File: src/rtl/dmem_fill_pkg.sv
// Shared configuration and FSM encoding for the data-cache line-fill responder.
package dmem_fill_pkg;

  localparam int DMEM_LINE    = 512;
  localparam int DMEM_BLK_LEN = 58;

  typedef enum logic [1:0] {
    ST_IDLE = 2'd0,
    ST_FILL = 2'd1,
    ST_RESP = 2'd2
  } fill_state_e;

endpackage

File: src/rtl/dmem_fill_if.sv
// Cache-side fill/invalidate bus between dmem (master) and dmem_fill (slave).
interface dmem_fill_if
  import dmem_fill_pkg::*;
#(
  parameter int LINE_W  = DMEM_LINE,
  parameter int BLK_LEN = DMEM_BLK_LEN
);

  logic [BLK_LEN-1:0] b_addr_d;
  logic               b_rd_d;
  logic [LINE_W-1:0]  b_rdata_d;
  logic               b_dv_d;
  logic [BLK_LEN-1:0] b_inv_addr_d;
  logic               inv;

  modport master (
    output b_addr_d, b_rd_d,
    input  b_rdata_d, b_dv_d, b_inv_addr_d, inv
  );

  modport slave (
    input  b_addr_d, b_rd_d,
    output b_rdata_d, b_dv_d, b_inv_addr_d, inv
  );

endinterface

File: src/rtl/dmem_fill_inv_gen.sv
// Invalidate path: registers each external write as a one-cycle inv pulse
// carrying the block address of that write.
module dmem_inv_gen
  import dmem_fill_pkg::*;
#(
  parameter int BLK_LEN = DMEM_BLK_LEN
) (
  input  logic               clk,
  input  logic               rst,
  input  logic               ext_wr,
  input  logic [63:0]        ext_wr_addr,
  output logic               inv,
  output logic [BLK_LEN-1:0] inv_addr
);

  localparam int OFF_W = 64 - BLK_LEN;

  logic               inv_d, inv_q;
  logic [BLK_LEN-1:0] addr_d, addr_q;
  logic [OFF_W-1:0]   unused_off;

  assign unused_off = ext_wr_addr[OFF_W-1:0];

  always_comb begin
    inv_d  = ext_wr;
    addr_d = addr_q;
    if (ext_wr) addr_d = ext_wr_addr[63:OFF_W];
  end

  always_ff @(posedge clk or posedge rst) begin
    if (rst) begin
      inv_q  <= 1'b0;
      addr_q <= '0;
    end else begin
      inv_q  <= inv_d;
      addr_q <= addr_d;
    end
  end

  assign inv      = inv_q;
  assign inv_addr = addr_q;

endmodule

File: src/rtl/dmem_fill.sv
// Line-fill responder: reads a cache block beat by beat from a 64-bit memory
// port, restarts the fill if the block is written externally, returns the line.
module dmem_fill
  import dmem_fill_pkg::*;
#(
  parameter int LINE_W  = DMEM_LINE,
  parameter int BLK_LEN = DMEM_BLK_LEN
) (
  input  logic        clk,
  input  logic        rst,
  dmem_fill_if.slave  bus,
  output logic [63:0] m_addr,
  output logic        m_rd,
  input  logic [63:0] m_rdata,
  input  logic        m_ack,
  input  logic        ext_wr,
  input  logic [63:0] ext_wr_addr
);

  localparam int BEATS  = LINE_W / 64;
  localparam int BEAT_W = (BEATS > 1) ? $clog2(BEATS) : 1;
  localparam int OFF_W  = 64 - BLK_LEN;
  localparam logic [BEAT_W-1:0] LAST_BEAT = BEAT_W'(BEATS - 1);

  fill_state_e        state_d, state_q;
  logic [BLK_LEN-1:0] blk_d, blk_q;
  logic [BEAT_W-1:0]  beat_d, beat_q;
  logic [LINE_W-1:0]  line_d, line_q;
  logic [LINE_W-1:0]  rdata_d, rdata_q;
  logic               stale_d, stale_q;
  logic [63:0]        m_addr_d, m_addr_q;
  logic               m_rd_d, m_rd_q;
  logic               dv_d, dv_q;

  logic               ext_hit;
  logic [OFF_W-1:0]   unused_ext_off;
  logic               inv_o;
  logic [BLK_LEN-1:0] inv_addr_o;

  assign ext_hit        = ext_wr && (ext_wr_addr[63:OFF_W] == blk_q);
  assign unused_ext_off = ext_wr_addr[OFF_W-1:0];

  always_comb begin
    state_d  = state_q;
    blk_d    = blk_q;
    beat_d   = beat_q;
    line_d   = line_q;
    rdata_d  = rdata_q;
    stale_d  = stale_q;
    m_addr_d = m_addr_q;
    m_rd_d   = m_rd_q;
    dv_d     = 1'b0;
    unique case (state_q)
      // A write landing in the accept cycle precedes every read, so no stale here.
      ST_IDLE: begin
        if (bus.b_rd_d) begin
          blk_d    = bus.b_addr_d;
          beat_d   = '0;
          stale_d  = 1'b0;
          m_addr_d = {bus.b_addr_d, {OFF_W{1'b0}}};
          m_rd_d   = 1'b1;
          state_d  = ST_FILL;
        end
      end
      ST_FILL: begin
        if (ext_hit) stale_d = 1'b1;
        if (m_ack) begin
          // A write seen before or with this ack makes the beat suspect: refetch all.
          if (stale_q || ext_hit) begin
            beat_d   = '0;
            m_addr_d = {blk_q, {OFF_W{1'b0}}};
            stale_d  = 1'b0;
          end else begin
            line_d[64*int'(beat_q) +: 64] = m_rdata;
            if (beat_q == LAST_BEAT) begin
              m_rd_d  = 1'b0;
              dv_d    = 1'b1;
              rdata_d = line_d;
              state_d = ST_RESP;
            end else begin
              beat_d   = beat_q + BEAT_W'(1);
              m_addr_d = m_addr_q + 64'd8;
            end
          end
        end
      end
      ST_RESP: state_d = ST_IDLE;
      default: state_d = ST_IDLE;
    endcase
  end

  always_ff @(posedge clk or posedge rst) begin
    if (rst) begin
      state_q  <= ST_IDLE;
      blk_q    <= '0;
      beat_q   <= '0;
      line_q   <= '0;
      rdata_q  <= '0;
      stale_q  <= 1'b0;
      m_addr_q <= '0;
      m_rd_q   <= 1'b0;
      dv_q     <= 1'b0;
    end else begin
      state_q  <= state_d;
      blk_q    <= blk_d;
      beat_q   <= beat_d;
      line_q   <= line_d;
      rdata_q  <= rdata_d;
      stale_q  <= stale_d;
      m_addr_q <= m_addr_d;
      m_rd_q   <= m_rd_d;
      dv_q     <= dv_d;
    end
  end

  dmem_inv_gen #(.BLK_LEN(BLK_LEN)) u_inv_gen (
    .clk         (clk),
    .rst         (rst),
    .ext_wr      (ext_wr),
    .ext_wr_addr (ext_wr_addr),
    .inv         (inv_o),
    .inv_addr    (inv_addr_o)
  );

  assign bus.b_rdata_d    = rdata_q;
  assign bus.b_dv_d       = dv_q;
  assign bus.inv          = inv_o;
  assign bus.b_inv_addr_d = inv_addr_o;
  assign m_addr           = m_addr_q;
  assign m_rd             = m_rd_q;

endmodule

File: src/flat_wrapper.sv
// flat-port wrapper written by rule: the top's interface ports become plain ports
module dmem_fill_flat import dmem_fill_pkg::*;
#(
  parameter int LINE_W  = DMEM_LINE,
  parameter int BLK_LEN = DMEM_BLK_LEN
)
  (clk, rst, m_addr, m_rd, m_rdata, m_ack, ext_wr, ext_wr_addr, bus_b_addr_d, bus_b_rd_d, bus_b_rdata_d, bus_b_dv_d, bus_b_inv_addr_d, bus_inv);
  dmem_fill_if #(.LINE_W(LINE_W), .BLK_LEN(BLK_LEN)) bus_i ();
  input  logic clk;
  input  logic rst;
  output logic [63:0] m_addr;
  output logic m_rd;
  input  logic [63:0] m_rdata;
  input  logic m_ack;
  input  logic ext_wr;
  input  logic [63:0] ext_wr_addr;
  input wire logic [$bits(bus_i.b_addr_d)-1:0] bus_b_addr_d;
  input wire logic [$bits(bus_i.b_rd_d)-1:0] bus_b_rd_d;
  output wire logic [$bits(bus_i.b_rdata_d)-1:0] bus_b_rdata_d;
  output wire logic [$bits(bus_i.b_dv_d)-1:0] bus_b_dv_d;
  output wire logic [$bits(bus_i.b_inv_addr_d)-1:0] bus_b_inv_addr_d;
  output wire logic [$bits(bus_i.inv)-1:0] bus_inv;
  assign bus_i.b_addr_d = bus_b_addr_d;
  assign bus_i.b_rd_d = bus_b_rd_d;
  assign bus_b_rdata_d = bus_i.b_rdata_d;
  assign bus_b_dv_d = bus_i.b_dv_d;
  assign bus_b_inv_addr_d = bus_i.b_inv_addr_d;
  assign bus_inv = bus_i.inv;
  dmem_fill #(.LINE_W(LINE_W), .BLK_LEN(BLK_LEN)) u_core (.clk(clk), .rst(rst), .bus(bus_i), .m_addr(m_addr), .m_rd(m_rd), .m_rdata(m_rdata), .m_ack(m_ack), .ext_wr(ext_wr), .ext_wr_addr(ext_wr_addr));
endmodule
File: config.mk
export PLATFORM = ihp-sg13g2
export DESIGN_NAME = dmem_fill_flat
export DESIGN_NICKNAME = d
export VERILOG_FILES = /design/src/rtl/dmem_fill_pkg.sv /design/src/rtl/dmem_fill_if.sv /design/src/rtl/dmem_fill_inv_gen.sv /design/src/rtl/dmem_fill.sv /design/src/flat_wrapper.sv
export SDC_FILE = /design/constraint.sdc
export NUM_CORES = 2
export LEC_CHECK = 0
export BUFFER_PORTS_ARGS = -buffer_cell sg13g2_buf_4
export CAP_MARGIN = 20
export CORE_MARGIN = 18
export CORE_UTILIZATION = 56
export DETAILED_ROUTE_END_ITERATION = 10
export GPL_TIMING_DRIVEN = 0
export HOLD_SLACK_MARGIN = 0.02
export PLACE_DENSITY = 0.83
export RECOVER_POWER = 25
export SLEW_MARGIN = 20
export SYNTH_ARGS = -nofsm -noshare
export SYNTH_HDL_FRONTEND = slang
export SYNTH_SLANG_ARGS = --single-unit
File: constraint.sdc
create_clock -name clk -period 24.7 [get_ports clk]
set_input_delay 2.47 -clock clk [delete_from_list [all_inputs] [get_ports clk]]
set_output_delay 2.47 -clock clk [all_outputs]
set_load 0.1 [all_outputs]
Yosys cells after proc, flatten, opt, wreduce, memory -nomap -nowiden:

Cells that the tools add are included.

* register bits after elaboration: 1213
* input bits: 191
* output and inout bits: 637
* word-level logic and storage cells: 66

* add/subtract/negate cells: 3
* equality and inequality tests: 8
* shift-type cells: 2
* mux-type cells: 30
* bitwise gates (word level): 1
* reductions and logical operators: 11

Operator list (count)
* $bwmux 512: 1
* $shift 64x33->512 const A: 1
* $shiftx 64x33->512: 1
* $mux 64: 4
* $pmux 64 s2: 1
* $add 64x4->64 const B: 1
* $eq 58x58->1: 1
* $neg 9->33: 1
* $mux 1: 12
* $mux 3: 4
* $reduce_and 4->1: 3
* $mux 2: 4
* $ne 2x2->1 const B: 3
* $pmux 3 s2: 1
* $reduce_and 5->1: 1
* $pmux 1 s2: 2
* $pmux 2 s2: 1
* $reduce_and 2->1: 2
* $add 3x1->3 const B: 1
* $eq 3x3->1 const B: 1
* $ne 3x2->1 const B: 1
* $reduce_and 3->1: 1
* $eq 2x1->1 const B: 1
* $logic_not 2->1: 1
* 5 further kinds: 5

Depth between registers and ports, before layout:

* depth in word-level cells: 6
* mapped depth: 15

By module:

Synthesis repeated with hierarchy kept, for this count alone.

* cells, all modules: 4379
* area total of the unflattened synthesis: 94242.1 um2

By module, submodules not included
* dmem_fill: instances 1, cells each 4254, area an instance 90027.3 um2, seq. area each 53250.8 um2
* dmem_inv_gen: instances 1, cells each 125, area an instance 4214.9 um2, seq. area each 2890.3 um2

Least setup slack after synthesis:

OpenSTA, ideal clock, no wires.

* kind: input-to-reg
* start point: input ext_wr_addr[46]
* end point: register u_core.line_q[192]
* data arrival time: 4048 ps
* slack: 20530 ps
* stages on the path: 12
* buffers on the path: 4
* cell sequence: xnor2_1 -> nand4_1 -> or4_1 -> nor4_2 -> a21o_1 -> a21o_1 -> buf_4 -> and4_1 -> buf_2 -> buf_8 -> buf_4 -> mux2_1

* word-level cells in the longest chain between the ends: 5

RTL lines
* from (decl): line flat_wrapper.sv:16 `input logic [63:0] ext_wr_addr;`
* $eq 58x58->1: line dmem_fill.sv:40 `assign ext_hit = ext_wr && (ext_wr_addr[63:OFF_W] == blk_q);`
* $logic_and 1x1->1: line dmem_fill.sv:40
* $logic_or 1x1->1: line dmem_fill.sv:69 `if (stale_q || ext_hit) begin`
* $not 1->1 (no line)
* $reduce_and 3->1 (no line)
* to (signal assigned): line dmem_fill.sv:107 `line_q <= line_d;`
* to (decl): line dmem_fill.sv:28 `logic [LINE_W-1:0] line_d, line_q;`

Every way passes these cells.
A chain may end at the register's enable or synchronous reset.

Final worst setup path:

* start point: input ext_wr_addr[13]
* end point: register u_core.line_q[193]

The elaborated chain is that of the path after synthesis.

==> run summary <==
STA classifies the critical path endpoint as a flop. The post-synth design cell area is 88460 um2. The share of the synthesized area in the top cell type is 63.47%. The area of placed instances came out at 103600 um2. The delay contributed by the slowest stage of the critical path is 0.38 ns. After synthesis, the mean cell area works out to 26.49 um2.

The portion of synthesized area spent on multiplexers is 26.66%. Before antenna repair, the detailed router went through 5 iterations. By instance count, the cell type seen most on the critical path is sg13g2_buf_4.

The number of port buffers is 817. The count of cells resized by post-cts repair came out at 0. The cell with the largest stage delay on the worst path is sg13g2_nor4_1. The launching element type of the critical path is a primary input. The first global-routing pass estimated 324800 um of wire. CTS placed an instance of sg13g2_buf_16 at the clock tree root. The headroom to the max-slew limit is 75.53%.

The worst slack at placement came out at 19.13 ns. The overflow left after global routing is 0. The routed wire length came out at 233700 um. The min-delay analysis places its worst path in the category flop to flop.

Together, buffers and inverters on the worst path number 7. The total power came out at 8.915 mW. Summing the sequential cell areas from Yosys gives 63.47% of the chip area.

The half-perimeter wire length after detailed placement is 181900 um. For this run, the leading register cell type out of synthesis is sg13g2_dfrbpq_1. Setup repair after global routing left no endpoint under its margin. The hold violation total from the final report is 0. Post-CTS timing repair inserted 0 buffers for setup. The cell family contributing the most delay on the critical path is buffers and inverters. The dominant cell by count in the synthesized netlist is sg13g2_mux2_1. The clock arrives with 0.01331 ns of skew. Counting instances in the post-synthesis netlist gives the leading cell types as sg13g2_mux2_1, sg13g2_dfrbpq_1, sg13g2_buf_1. The sum of negative setup slack came out at 0 ns. The final-report setup violation count is 0. Counting flops and latches in the post-synthesis netlist gives 1146.

The count of unique library cells instantiated by Yosys came out at 34. The least setup slack across all paths after layout is 19.45 ns. The signal on the critical path passes through buf_4, xor2_1, nor4_1, nand4_1, nor4_2, a21o_1, a21o_1, buf_4, and4_1, buf_2, buf_8, buf_1, buf_4, buf_1, mux2_1. The share of the synthesized area in compound gates (AO/OA/AOI/OAI) came out at 2.263%. The routed wirelength normalized by instance count came out at 48.54 um.

The wire length on Metal2 came out at 115100 um. The I/O pin total came out at 828. The number of buffers added by the clock tree synthesis step came out at 193. For this block, the via count after detailed routing is 33.33k.

Using the TritonRoute via totals, the vias-per-cell ratio works out to 6.923. Entering global routing, the biggest net connects 17 pins. For this run, the top clock speed supported by timing is 190.5 MHz.

The post-synthesis to final-layout area growth is 24.95%. The xor and xnor area share after synthesis came out at 0.6892%. The max-slew violation count was 0. With fillers left out, the area of the finished cells amounts to 110500 um2.

By area, the combinational part of the netlist is dominated by multiplexers. The amount of wire on Metal4 after detailed routing is 11820 um. Summing the areas of all and, or, nand and nor instances in the mapped netlist gives 3.185% of the synthesized area.

The H-tree was split into 5 levels. The net count of the finished layout is 4990. The maximum resistive drop on vdd came out at 0.001213 V.

The die boundary height came out at 433.4 um. 0 antenna diodes ended up in the layout. For the worst setup path, the data required time is 24.98 ns. The global routing usage summed across all routing layers is 15.62%.

The clock tree buffer depth is 4. Sorting the synthesized cells by area gives the leading types as sg13g2_dfrbpq_1, sg13g2_mux2_1, sg13g2_buf_1. The clock net sink count came out at 1146. The clock-pin slew on the worst setup and hold paths came out at 0.02 ns.

Row generation in the floorplan step produced 104 rows. Power spread over the standard cell area amounts to 80.66 nW/um2. The final critical-path required period came out at 5.248 ns. The transition time at the pin with the least slew margin came out at 0.6136 ns. TritonCTS built the clock tree.

The global placer's final weighted congestion came out at 0.6134. The initial antenna violation count came out at 1. The tool flagged a number of max-cap violations equal to 0. Counting every instance in the synthesized netlist gives 3339.

The fraction of final layout cells with drive strength greater than 1 is 16.78%. The maximum fanout along the worst path came out at 8. The clock latency on the worst-skew pair is 0.41 ns. The data arrival time of the critical path is 5.53 ns. The worst hold slack came out at 0.3106 ns.

The total Metal3 wirelength after detailed routing came out at 106500 um. The critical path start-end classification is primary input to flop. The DRC violation count after routing is 0. The share of the clock period used by the worst path after layout came out at 21.25%.

The die is 433.4 um wide. The run finished, with violations left. The floorplan step defined a die boundary enclosing 187900 um2. For this design, the CTS-stage hold fixing added 0 buffers. After the first detailed-routing iteration, the DRC count stood at 2347. In this run the remaining antenna-violating nets after routing total 0. The biggest area contributor in the post-synthesis netlist is sg13g2_dfrbpq_1. The number of max-fanout violations in the final report was 1. For this run, the number of Yosys warnings is 1.

For this configuration, the core starts out at a cell density of 56.69%. The floorplan step defined a core boundary enclosing 156100 um2. The number of global-route vias before repair is 35.21k. The static leakage is 3928 nW. Across the placement rows, the number of tap cells is 0. The checks that failed: fanout limit.
==> stage by stage <==
stage          instances  util (%)
6_report            4814     70.83
5_1_grt             4814     70.83
4_1_cts             4814     72.47
3_5_place_dp        4604     66.37
3_3_place_gp        4158     64.29
2_1_floorplan       3341         -
==> layout make-up <==
| class | count | area, um2 |
|---|---|---|
| flip-flops and latches | 1146 | 56140 |
| fillers | 5990 | 45530 |
| multi-input cells | 1851 | 29020 |
| repair buffers | 1263 | 12530 |
| clock buffers | 210 | 9526 |
| plain buffers | 300 | 3068 |
| inverters | 41 | 225.0 |
| tie cells | 3 | 21.77 |
==> cell families after synthesis <==
group                  after synthesis
flip-flops                        1146
other                                1
XOR/XNOR                            42
buffers and inverters              341
AO/OA/AOI/OAI                      204
AND/OR/NAND/NOR                    305
multiplexers                      1300
==> worst paths after layout <==
kind / start / end / slack (ns) / cells past startpoint
max: ext_wr_addr[13] / u_core.line_q[193] / 19.45 / 15
min in group asynchronous: rst / u_core.line_q[410] / 3.06 / 5
min: u_core.line_q[22] / u_core.bus.b_rdata_d[22] / 0.31 / 1
max reg2reg: u_core.blk_q[7] / u_core.line_q[193] / 21.32 / 14
min reg2reg: u_core.line_q[22] / u_core.bus.b_rdata_d[22] / 0.31 / 1
max in group asynchronous: rst / u_core.bus.b_rdata_d[146] / 20.56 / 10
==> power by group <==
part           internal, mW  switching, mW  total, mW
Clock                  1.24          0.590       1.83
Sequential             3.64          0.372       4.02
Combinational         0.966           2.10       3.07
Total                  5.85           3.07       8.91
==> sequential cells by signal, summed over array words and instances (netlist names) <==
signal                     flops
u_core.beat_q                  3
u_core.blk_q                  58
u_core.bus.b_dv_d              1
u_core.bus.b_rdata_d         512
u_core.line_q                448
u_core.m_addr                 61
u_core.m_rd                    1
u_core.stale_q                 1
u_core.state_q                 2
u_core.u_inv_gen.inv           1
u_core.u_inv_gen.inv_addr     58
==> layer usage <==
| layer | GRT usage [%] | up-vias | part of all wire, % |
|---|---|---|---|
| Metal1 | - | 15740 | - |
| Metal2 | 36.45 | 16480 | 49 |
| Metal3 | 25.66 | 1071 | 46 |
| Metal4 | 1.532 | 38 | 5.1 |
| Metal5 | 0 | - | 0.12 |
==> worst register-to-register path, stage by stage, from the launching register on <==
cell and delay [ns]:
sg13g2_dfrbpq_1 0.23, sg13g2_xor2_1 0.13, sg13g2_nor4_1 0.38, sg13g2_nand4_1 0.22, sg13g2_nor4_2 0.34, sg13g2_a21o_1 0.22
sg13g2_a21o_1 0.12, sg13g2_buf_4 0.10, sg13g2_and4_1 0.17, sg13g2_buf_2 0.12, sg13g2_buf_8 0.09, sg13g2_buf_1 0.32
sg13g2_buf_4 0.25, sg13g2_buf_1 0.32, sg13g2_mux2_1 0.24
==> cells in the final DEF, fill, tap and decap left out, types with 9 or more instances in the layout <==
cell,Yosys,final
sg13g2_mux2_1,1300,1300
sg13g2_dfrbpq_1,1146,1146
sg13g2_buf_1,168,968
sg13g2_buf_4,37,497
sg13g2_buf_16,0,210
sg13g2_o21ai_1,98,98
sg13g2_nand2_1,85,85
sg13g2_buf_2,64,64
sg13g2_a21oi_1,49,49
sg13g2_nand3_1,45,45
sg13g2_inv_1,40,40
sg13g2_nand2b_1,36,36
sg13g2_nand4_1,35,35
sg13g2_xnor2_1,34,34
sg13g2_a22oi_1,34,34
sg13g2_buf_8,31,31
sg13g2_nor2_1,19,19
sg13g2_a21o_1,19,19
sg13g2_and2_1,15,15
sg13g2_or2_1,14,14
sg13g2_and3_1,11,11
sg13g2_nor2b_1,10,10
sg13g2_nor4_1,9,9
(Power assumes the default switching activity.)
